`config.mk`:
```
export PLATFORM = ihp-sg13g2
export DESIGN_NAME = instr_sequencer
export DESIGN_NICKNAME = d
export VERILOG_FILES = /design/src/rtl/instr_sequencer.sv
export SDC_FILE = /design/constraint.sdc
export NUM_CORES = 1
export LEC_CHECK = 0
export BUFFER_PORTS_ARGS = -buffer_cell sg13g2_buf_2
export CORE_MARGIN = 20
export CORE_UTILIZATION = 55
export CTS_CLUSTER_SIZE = 8
export DETAILED_ROUTE_END_ITERATION = 10
export PLACE_DENSITY_LB_ADDON = 0.25
export SETUP_SLACK_MARGIN = 0.05
export SLEW_MARGIN = 0
export SYNTH_ARGS = -nofsm -noshare
export SYNTH_HDL_FRONTEND = slang
export SYNTH_SLANG_ARGS = --single-unit
```
`constraint.sdc`:
```
create_clock -name clk -period 5.56 [get_ports clk]
set_input_delay 0.556 -clock clk [delete_from_list [all_inputs] [get_ports clk]]
set_output_delay 0.556 -clock clk [all_outputs]
set_load 0.005 [all_outputs]
```
`src/rtl/instr_sequencer.sv`:
```
// Fetch/exec/writeback sequencer that drives a single-issue core from an instruction memory.
// Optional fetch timeout with an ERR state is enabled by defining SEQ_TIMEOUT_EN.
module instr_sequencer #(
    parameter int TIMEOUT_CYCLES = 64
) (
    input  logic        clk,
    input  logic        reset,
    input  logic        start,
    input  logic [31:0] pc_init,
    output logic        imem_req,
    output logic [31:0] imem_addr,
    input  logic        imem_ready,
    input  logic [31:0] imem_rdata,
    output logic [31:0] instr,
    output logic        wb_en,
    output logic [31:0] pc,
    output logic [15:0] retired,
    output logic        busy,
    output logic        halted,
    output logic        err,
    output logic [2:0]  dbg_state
);

    typedef enum logic [2:0] {
        S_IDLE  = 3'd0,
        S_FETCH = 3'd1,
        S_EXEC  = 3'd2,
        S_WB    = 3'd3,
        S_HALT  = 3'd4,
        S_ERR   = 3'd5
    } state_t;

    state_t      r_state;
    logic [31:0] r_pc;
    logic [31:0] r_instr;
    logic [15:0] r_retired;
    logic        r_imem_req;
    logic        r_wb_en;
    logic        r_busy;
    logic        r_halted;
    logic        w_unused;

`ifdef SEQ_TIMEOUT_EN
    logic        r_err;
    logic [31:0] r_to_cnt;
`endif

    // Memory handshake: imem_req is the valid, imem_ready the response strobe.
    // imem_req/imem_addr stay stable in FETCH until imem_ready is sampled high;
    // imem_ready in any other state is ignored.
    always_ff @(posedge clk or posedge reset) begin
        if (reset) begin
            r_state    <= S_IDLE;
            r_pc       <= 32'h0;
            r_instr    <= 32'h0;
            r_retired  <= 16'h0;
            r_imem_req <= 1'b0;
            r_wb_en    <= 1'b0;
            r_busy     <= 1'b0;
            r_halted   <= 1'b0;
`ifdef SEQ_TIMEOUT_EN
            r_err      <= 1'b0;
            r_to_cnt   <= 32'h0;
`endif
        end else begin
            r_wb_en <= 1'b0;
            case (r_state)
`ifdef SEQ_TIMEOUT_EN
                S_IDLE, S_HALT, S_ERR: begin
`else
                S_IDLE, S_HALT: begin
`endif
                    if (start) begin
                        r_pc       <= {pc_init[31:2], 2'b00};
                        r_retired  <= 16'h0;
                        r_state    <= S_FETCH;
                        r_imem_req <= 1'b1;
                        r_busy     <= 1'b1;
                        r_halted   <= 1'b0;
`ifdef SEQ_TIMEOUT_EN
                        r_err      <= 1'b0;
`endif
                    end
                end
                S_FETCH: begin
                    if (imem_ready) begin
                        r_instr    <= imem_rdata;
                        r_state    <= S_EXEC;
                        r_imem_req <= 1'b0;
`ifdef SEQ_TIMEOUT_EN
                        r_to_cnt   <= 32'h0;
`endif
                    end
`ifdef SEQ_TIMEOUT_EN
                    else if (r_to_cnt == 32'(TIMEOUT_CYCLES - 1)) begin
                        // This is the TIMEOUT_CYCLES-th consecutive cycle without a response.
                        r_state    <= S_ERR;
                        r_imem_req <= 1'b0;
                        r_busy     <= 1'b0;
                        r_err      <= 1'b1;
                        r_to_cnt   <= 32'h0;
                    end else begin
                        r_to_cnt   <= r_to_cnt + 32'd1;
                    end
`endif
                end
                S_EXEC: begin
                    // An all-zero word halts without touching pc, retired or wb_en.
                    if (r_instr == 32'h0) begin
                        r_state  <= S_HALT;
                        r_busy   <= 1'b0;
                        r_halted <= 1'b1;
                    end else begin
                        r_state  <= S_WB;
                        r_wb_en  <= 1'b1;
                    end
                end
                S_WB: begin
                    r_pc       <= r_pc + 32'd4;
                    if (r_retired != 16'hFFFF) begin
                        r_retired <= r_retired + 16'd1;
                    end
                    r_state    <= S_FETCH;
                    r_imem_req <= 1'b1;
                end
                default: begin
                    r_state    <= S_IDLE;
                    r_imem_req <= 1'b0;
                    r_busy     <= 1'b0;
                end
            endcase
        end
    end

    assign imem_req  = r_imem_req;
    assign imem_addr = r_pc;
    assign instr     = r_instr;
    assign wb_en     = r_wb_en;
    assign pc        = r_pc;
    assign retired   = r_retired;
    assign busy      = r_busy;
    assign halted    = r_halted;
    assign dbg_state = r_state;

`ifdef SEQ_TIMEOUT_EN
    assign err = r_err;
`else
    assign err = 1'b0;
`endif

    // Word alignment drops pc_init[1:0]; the timeout depth only matters with the timeout built in.
    assign w_unused = ^{pc_init[1:0], (TIMEOUT_CYCLES > 0)};

endmodule

```
### After elaboration in Yosys (flattened, before gate mapping)

Cells that the tools add are included.

* word-level logic and storage cells: 53
* latch bits: 0
* bits in writable memories: 0
* flip-flop bits (word level): 87
* bits in read-only memories: 0
* memories: 0

* reduce and logical (&&, ||, !) cells: 13
* shift-type cells: 0
* magnitude comparators: 0
* bitwise gates (word level): 2
* add/sub/neg operators: 2
* eq/ne operators: 9
* multipliers: 0
* divide/modulo/power cells: 0
* mux-type cells: 19

Operators by type and width (count)
* $pmux W32 S2: 1
* $add A32 B3 Y32 const B: 1
* $logic_not A32 Y1: 1
* $mux W16: 2
* $mux W32: 1
* $pmux W16 S2: 1
* $add A16 B1 Y16 const B: 1
* $ne A16 B16 Y1 const B: 1
* $pmux W3 S4: 1
* $reduce_and A3 Y1: 4
* $mux W3: 3
* $ne A2 B2 Y1 const B: 4
* $mux W1: 7
* $eq A3 B2 Y1 const B: 2
* $reduce_and A2 Y1: 3
* $pmux W1 S4: 1
* $reduce_bool A2 Y1: 2
* $reduce_or A2 Y1: 2
* $eq A3 B1 Y1 const B: 1
* $eq A3 B3 Y1 const B: 1
* $logic_not A3 Y1: 1
* $pmux W1 S3: 1
* $not A1 Y1: 2
* $pmux W1 S2: 1

### Logic depth before layout (Yosys ltp)

Gate-level depths: netlist of run 1.

* word-level depth: 4
* mapped depth: 8

### Worst setup path after synthesis of run 1

No wires, ideal clock.

* path kind: input-to-reg
* start: input start
* end: register r_pc[22] (netlist: imem_addr[22])
* arrival time: 1.273 ns
* path slack: 4.149 ns
* cell stages on the path: 7
* buffers on the path: 3
* path through: buf_1 nand2b_1 nor2_1 buf_1 buf_1 nor2_1 a221oi_1

* longest elaborated chain between the ends: 2

RTL lines
* from (decl): RTL line 8 `input logic start,`
* $ne A2 B2 Y1 (no source line)
* $reduce_and A2 Y1 (no source line)
* to (signal assigned): RTL line 74 `r_pc <= {pc_init[31:2], 2'b00};`
* to (signal assigned): RTL line 119 `r_pc <= r_pc + 32'd4;`
* to (decl): RTL line 34 `logic [31:0] r_pc;`

No other way between the ends.
A chain may end at the register's enable or synchronous reset.

### Worst setup path after layout of run 1

* start: register r_state[1] (netlist: dbg_state[1])
* end: register r_pc[10] (netlist: imem_addr[10])

* longest elaborated chain between the ends: 4
* elaborated cells on any way between the ends: 8
* classes of those cells: eq/ne: 3; mux: 1; reduce/logical: 4

RTL lines
* from (decl): RTL line 33 `state_t r_state;`
* from (signal assigned): RTL line 53 `r_state <= S_IDLE;`
* from (signal assigned): RTL line 76 `r_state <= S_FETCH;`
* from (signal assigned): RTL line 88 `r_state <= S_EXEC;`
* $eq A3 B3 Y1 / $logic_not A3 Y1 (equally long branches): RTL line 67 `case (r_state)`
* $reduce_or A2 Y1: RTL line 67
* $ne A2 B2 Y1 (no source line) / $reduce_bool A2 Y1 (equally long branches)
* $reduce_and A2 Y1 (no source line)

Parallel ways exist; a longest one is shown, timed or not.

==> results of run 1 <==
[worst max-delay path by stage]
stage | start | to | slack (ps) | cells after the start
floorplan | reset | busy | 3320 | 1
global placement | start | imem_addr[10] | 3600 | 7
detailed placement | start | imem_addr[10] | 3580 | 7
CTS | dbg_state[1] | imem_addr[10] | 3790 | 7
global route | dbg_state[1] | imem_addr[5] | 3600 | 7
finish | dbg_state[1] | imem_addr[10] | 3780 | 7
[sequential cells by signal (all words and copies together), names as in the netlist]
signal / flops
busy: 1
dbg_state: 3
halted: 1
imem_addr: 30
imem_req: 1
instr: 32
retired: 16
wb_en: 1
[cell families (layout without fill, tap and decap cells)]
group	Yosys count	in the layout	share of synthesized area
flip-flops	85	85	0.505
multiplexers	38	38	0.0837
AO/OA/AOI/OAI	77	77	0.0982
AND/OR/NAND/NOR	188	188	0.216
buffers and inverters	94	275	0.0874
other	1	5	0.000881
XOR/XNOR	5	5	0.00881
[worst max-delay path, cell delays in order, from the launching register on]
cell      delay [ps]
dfrbpq_1         190
buf_1            160
nand3b_1         290
o21ai_1          300
buf_1            270
buf_1            180
o21ai_1           80
a221oi_1         160
[layout make-up]
type	count	area (µm²)
repair buffers	218	1910
tie cells	5	36.3
fillers	677	4220
flip-flops and latches	85	4160
clock inverters	11	59.9
clock buffers	17	392
inverters	29	158
multi-input cells	308	3350
[power breakdown]
| part | total (µW) | switching [µW] | internal [µW] |
|---|---|---|---|
| sequential | 1310 | 166 | 1140 |
| combinational | 714 | 342 | 373 |
| clock | 386 | 163 | 223 |
[stage by stage]
stage	power, µW	instance area, µm²	hold WS (ps)
after floorplan	1690	8270	286
after global placement	2010	9610	292
after detailed placement	2040	9610	298
after CTS	2430	10100	309
after global routing	2540	10100	329
final	2410	10100	313
[per-layer routing]
layer | GRT usage | wire length, µm | share of wire | vias to the layer above
Metal5 | 0 | 0 | 0 | -
Metal4 | 0 | 544 | 0.028 | 0
Metal3 | 0.156 | 8610 | 0.45 | 94
Metal2 | 0.247 | 10100 | 0.52 | 1902
Metal1 | - | - | - | 2116
[Yosys cell counts, types with 2 or more instances]
library cell / n
and3_1: 6
buf_4: 6
nand3_1: 20
or4_1: 5
nor2b_1: 2
buf_2: 8
nor3_2: 4
nor4_1: 15
a21oi_1: 21
dfrbpq_1: 85
and2_1: 10
or3_1: 3
and4_1: 6
a221oi_1: 15
nand3b_1: 2
nand2b_1: 9
nor2_1: 42
inv_1: 29
o21ai_1: 29
a21o_1: 4
xnor2_1: 4
nand4_1: 9
nor3_1: 22
buf_8: 2
nand2_1: 26
buf_1: 49
mux2_1: 38
a22oi_1: 8
or2_1: 4
==> results.md, run 1 <==
* Post-route clock period utilization at 0.321
* Global-route wire length before repair at 29.2 mm
* Via count of the first global-routing pass at 4253
* Number of antenna cells inserted at 0
* Unrepaired setup endpoints after global routing: false
* # nets final at 732
* # hold bufs at CTS at 0
* Worst slack after detailed placement at 3580 ps
* Relative slew margins at 0.818
* Fraction of layout instances using a drive strength above 1 at 0.303
* Max-fanout violation count at 1
* Pin count of the biggest net entering global routing at 17
* Estimated wirelength of the detail-placed design at 15.6 mm
* Taps Inserted at 0
* DR pass1 iterations at 5
* Worst-case setup margin in the final layout at 3780 ps
* Seq cells post-synth at 85
* Maximum vdd ir drop at 3360 µV
* Power per unit of standard cell area at 239 nW/µm²
* Minimum period implied by the final worst setup slack at 1780 ps
* Actual slew at the worst max-slew pin at 455 ps
* Final routed wire length divided by cell count at 28.6 µm
* Worst-case reg-to-reg path depth at 7
* Path type of the worst min-delay path: reg -> reg
* CTS clock-pin slew for the worst setup and hold paths at 40 ps
* Worst skew pair latency at 330 ps
* Count of synthesis-stage warnings from yosys at 1
* Worst setup skew after layout at 4.41 ps
* Global-route usage over all layers at 0.0979
* Core region area at 14300 µm²
* Number of vias in the routed layout at 4112
* Worst Path Arrival at 1970 ps
* Most used flip-flop cell after synthesis: dfrbpq_1
* Number of buffers on the longest clock path at 2
* Final count of hold timing violations at 0
* Post-Synthesis Mean Instance Area at 16.9 µm²
* Initial core utilization at 0.577
* Residual overflow from global routing at 0
* Outcome: complete, but fails checks
* Clock H-tree levels at 4
* Synth area leader: dfrbpq_1
* Filler-free cell count of the finished design at 673
* Peak Freq at 0.561 GHz
* DRC marker count from the first detailed-route iteration at 210
* Worst hold stages at 2
* Type of element capturing the critical path: register
* Worst Path Max Fanout at 8
* Final GP Congestion at 0.598
* Violations in the final reports: fanout limit
* Die footprint at 26400 µm²
* Std cell rows at 31
* Max-Cap Viols at 0
* Vertical extent of the die at 162 µm
* Part of the Yosys area used for sequential elements at 0.505
* Netlist cell types at 34
* Drt total wl at 19.2 mm
* Final-layout setup total negative slack at 0 ps
* Setup-failing EPs final at 0
* Worst-case hold path end point: halted
* Share of Yosys cell area claimed by the top area cell type at 0.505
* Startpoint-to-endpoint class of the critical path: reg -> reg
* Num CTS Buffers at 17
* Boundary Pins at 188
* Data required time of the critical path at 5750 ps
* CTS tree: done
* DRC violation count after routing at 0
* Post-cts resize count at 0
* Sinks on Clock Net at 85
* Postcts setup bufs at 0
* Synthesized instance count at 488
* Total placed cells including tap cells at 645
* Final core area utilization at 0.705
* Most frequent cells in the layout: buf_2, dfrbpq_1, nor2_1
* Cell at the root of the clock tree: buf_4
* Cell area after technology mapping at 8240 µm²
* Antenna violations before repair at 0
* Count of final max-slew check failures at 0
* Top area cells in the synthesized netlist: dfrbpq_1, mux2_1, buf_1
* Leading cell type in the layout, fill and taps excluded: buf_2
* Setup crit start kind: register
* Setup slack on the worst flop-to-flop path at 3780 ps
* Capturing point of the worst reg2reg path: imem_addr[10]
* Reported leakage power at 0.327 µW
* Worst R2R Start: dbg_state[1]
* Horizontal die dimension at 162 µm
* Routed vias/inst at 6.11
* Hold wc startpoint: halted
* Post-route ant nets at 0
* Area delta synth->final at 22.2%
* Number of port buffers at 180
Power figures use the tool's default switching activity.
==> run 2, diff against run 1 <==
Settings changed: CORE_UTILIZATION 55 to 46.
Clock period 5.56 ns to 1.6 ns, I/O delays scaled along.
==> results.md, run 2 (synthesis results as in run 1) <==
* Final routed wire length divided by cell count at 29.2 µm (+2.1%)
* Worst hold slack after final layout at 15.9 ps (-297 ps)
* Ordered cell list for the critical path: nand3_1, or4_1, or4_1, or4_2, o21ai_1
* DR pass1 iterations at 4 (-1)
* Number of port buffers at 180 (unchanged)
* Multi-input gate area in the final layout at 3350 µm² (unchanged)
* Estimated wirelength of the detail-placed design at 16.2 mm (+3.8%)
* Buffering stage count on the worst path with inverters included at 0 (-3)
* Count of final max-slew check failures at 0 (unchanged)
* Residual overflow from global routing at 0 (unchanged)
* Max-Cap Viols at 0 (unchanged)
* Die footprint at 30200 µm² (+15%)
* Via count of the first global-routing pass at 4314 (+1.4%)
* Num CTS Buffers at 17 (unchanged)
* Outcome: complete, but fails checks
* Reported leakage power at 0.476 µW (+46%)
* DRC violation count after routing at 0 (unchanged)
* Combinational Power Share at 0.311 (+0.014)
* Sinks on Clock Net at 85 (unchanged)
* Int Power at 6130 µW (+250%)
* Worst-case reg-to-reg path depth at 5 (-2)
* Type of element capturing the critical path: register
* DRC marker count from the first detailed-route iteration at 195 (-7.1%)
* Data required time of the critical path at 1810 ps (-3940 ps)
* Number of buffers on the longest clock path at 2 (unchanged)
* Core region area at 17100 µm² (+20%)
* Violations in the final reports: fanout limit
* Boundary Pins at 188 (unchanged)
* Leading cell type in the layout, fill and taps excluded: buf_2
* Startpoint-to-endpoint class of the critical path: reg -> reg
* Total placed cells including tap cells at 659 (+2.2%)
* Clk network pwr share at 0.158 (-0.002)
* Sequential share of power at 0.532 (-0.011)
* Post-route ant nets at 0 (unchanged)
* Launching element of the worst setup path: imem_addr[6]
* Minimum period implied by the final worst setup slack at 1440 ps (-339 ps)
* Cell at the root of the clock tree: buf_4
* Worst Path Arrival at 1650 ps (-320 ps)
* Initial core utilization at 0.480 (-0.0963)
* Worst-path cell with the longest stage delay: or4_1
* Global-route wire length before repair at 30.3 mm (+3.6%)
* Clock H-tree levels at 4 (unchanged)
* Std cell rows at 34 (+9.7%)
* Final-layout setup total negative slack at 0 ps (unchanged)
* Crit path max-delay family: simple AND/OR/NAND/NOR gates
* Max FFs per register at 32 (unchanged)
* Power per unit of standard cell area at 793 nW/µm² (+230%)
* Worst R2R Start: imem_addr[6]
* CTS clock-pin slew for the worst setup and hold paths at 40 ps (about the same)
* Routed vias/inst at 5.85 (-4.2%)
* Drt total wl at 21.1 mm (+9.8%)
* Worst-case hold path end point: imem_addr[14]
* CTS tree: done
* Area delta synth->final at 30.7%
* Maximum vdd ir drop at 12500 µV (+270%)
* Fraction of layout instances using a drive strength above 1 at 0.289 (-0.0144)
* Capturing point of the worst reg2reg path: imem_addr[29]
* Placed instance area at 9740 µm² (+1.3%)
* Most common cell type on the critical path: or4_1
* Setup crit start kind: register
* Layout fillers at 867 (+28%)
* Unrepaired setup endpoints after global routing: false
* Final non-filler cell area at 10800 µm² (+7.0%)
* Actual slew at the worst max-slew pin at 354 ps (-101 ps)
* Taps Inserted at 0 (unchanged)
* # nets final at 783 (+7.0%)
* Worst setup skew after layout at 6.37 ps (+1.96 ps)
* Final count of hold timing violations at 0 (unchanged)
* Path type of the worst min-delay path: in -> reg
* Most frequent cells in the layout: buf_2, dfrbpq_1, buf_1
* Switching Power at 2410 µW (+260%)
* Setup slack on the worst flop-to-flop path at 160 ps (-3620 ps)
* Vertical extent of the die at 174 µm (+7.0%)
* Number of vias in the routed layout at 4237 (+3.0%)
* Filler-free cell count of the finished design at 724 (+7.6%)
* Horizontal die dimension at 174 µm (+7.0%)
* Storage element area at 4160 µm² (unchanged)
* Max-fanout violation count at 1 (unchanged)
* Global-route usage over all layers at 0.0888 (-0.00911)
* Worst Path Max Fanout at 8 (unchanged)
* Relative slew margins at 0.859 (+0.0403)
* Worst hold stages at 3 (+1)
* Setup-failing EPs final at 0 (unchanged)
* Hold wc startpoint: pc_init[14]
* Peak Freq at 0.693 GHz (+23%)
* Post-route clock period utilization at 0.902 (+0.582)
* Pin count of the biggest net entering global routing at 17 (unchanged)
* Number of antenna cells inserted at 0 (unchanged)
* Largest stage delay on the critical path at 290 ps (about the same)
* Worst skew pair latency at 340 ps (about the same)
* Antenna violations before repair at 0 (unchanged)
* Final GP Congestion at 0.607 (+1.5%)
* Switch share at 0.282 (+0.00316)
-- run 2: layout make-up --
cell class | count | area share
tie | 5 | 0.00337
timing repair buffer | 269 | 0.242
multi-input combinational | 308 | 0.311
inverter | 29 | 0.0148
sequential | 85 | 0.387
clock buffer | 17 | 0.0364
clock inverter | 11 | 0.00556
-- run 2: through the flow --
step | setup slack (ps) | util | power [µW]
2_1_floorplan | 276 | - | 5880
3_3_place_gp | 238 | 0.568 | 7080
3_5_place_dp | 194 | 0.568 | 7160
4_1_cts | 173 | 0.599 | 8510
5_1_grt | 72.9 | 0.628 | 8990
6_report | 156 | 0.628 | 8540
-- run 2: worst register-to-register path: stages, from the launching register on --
cell	delay, ps
dfrbpq_1	260
nand3_1	230
or4_1	260
or4_1	290
or4_2	230
o21ai_1	40
-- run 2: timing repair --
item / in CTS / in global routing
setup buffers: 0 / 3
setup endpoints to repair: 0 / 4
resized for setup: 0 / 0
hold buffers: 5 / 29
endpoints found under the hold margin: 5 / 29
-- run 2: worst max path at each step --
stage                    end  cells after the start
2_1_floorplan  imem_addr[29]                      7
3_3_place_gp   imem_addr[29]                      5
3_5_place_dp   imem_addr[29]                      5
4_1_cts        imem_addr[29]                      5
5_1_grt        imem_addr[22]                      6
6_report       imem_addr[29]                      5
-- run 2: power by group through the flow --
stage                     logic, µW  registers, µW  clock network, µW
after floorplan                1470           4410                  0
after global placement         2560           4520                  0
after detailed placement       2590           4560                  0
after CTS                      2610           4540               1360
after global routing           2910           4630               1450
final                          2650           4540               1350
-- run 2: layer usage --
| metal | vias up | part of all wire | wire [µm] | global-route usage |
|---|---|---|---|---|
| Metal5 | - | 0 | 0 | 0 |
| Metal4 | 0 | 0.019 | 408 | 0 |
| Metal3 | 66 | 0.44 | 9230 | 0.146 |
| Metal2 | 1964 | 0.54 | 11500 | 0.217 |
| Metal1 | 2207 | - | - | - |
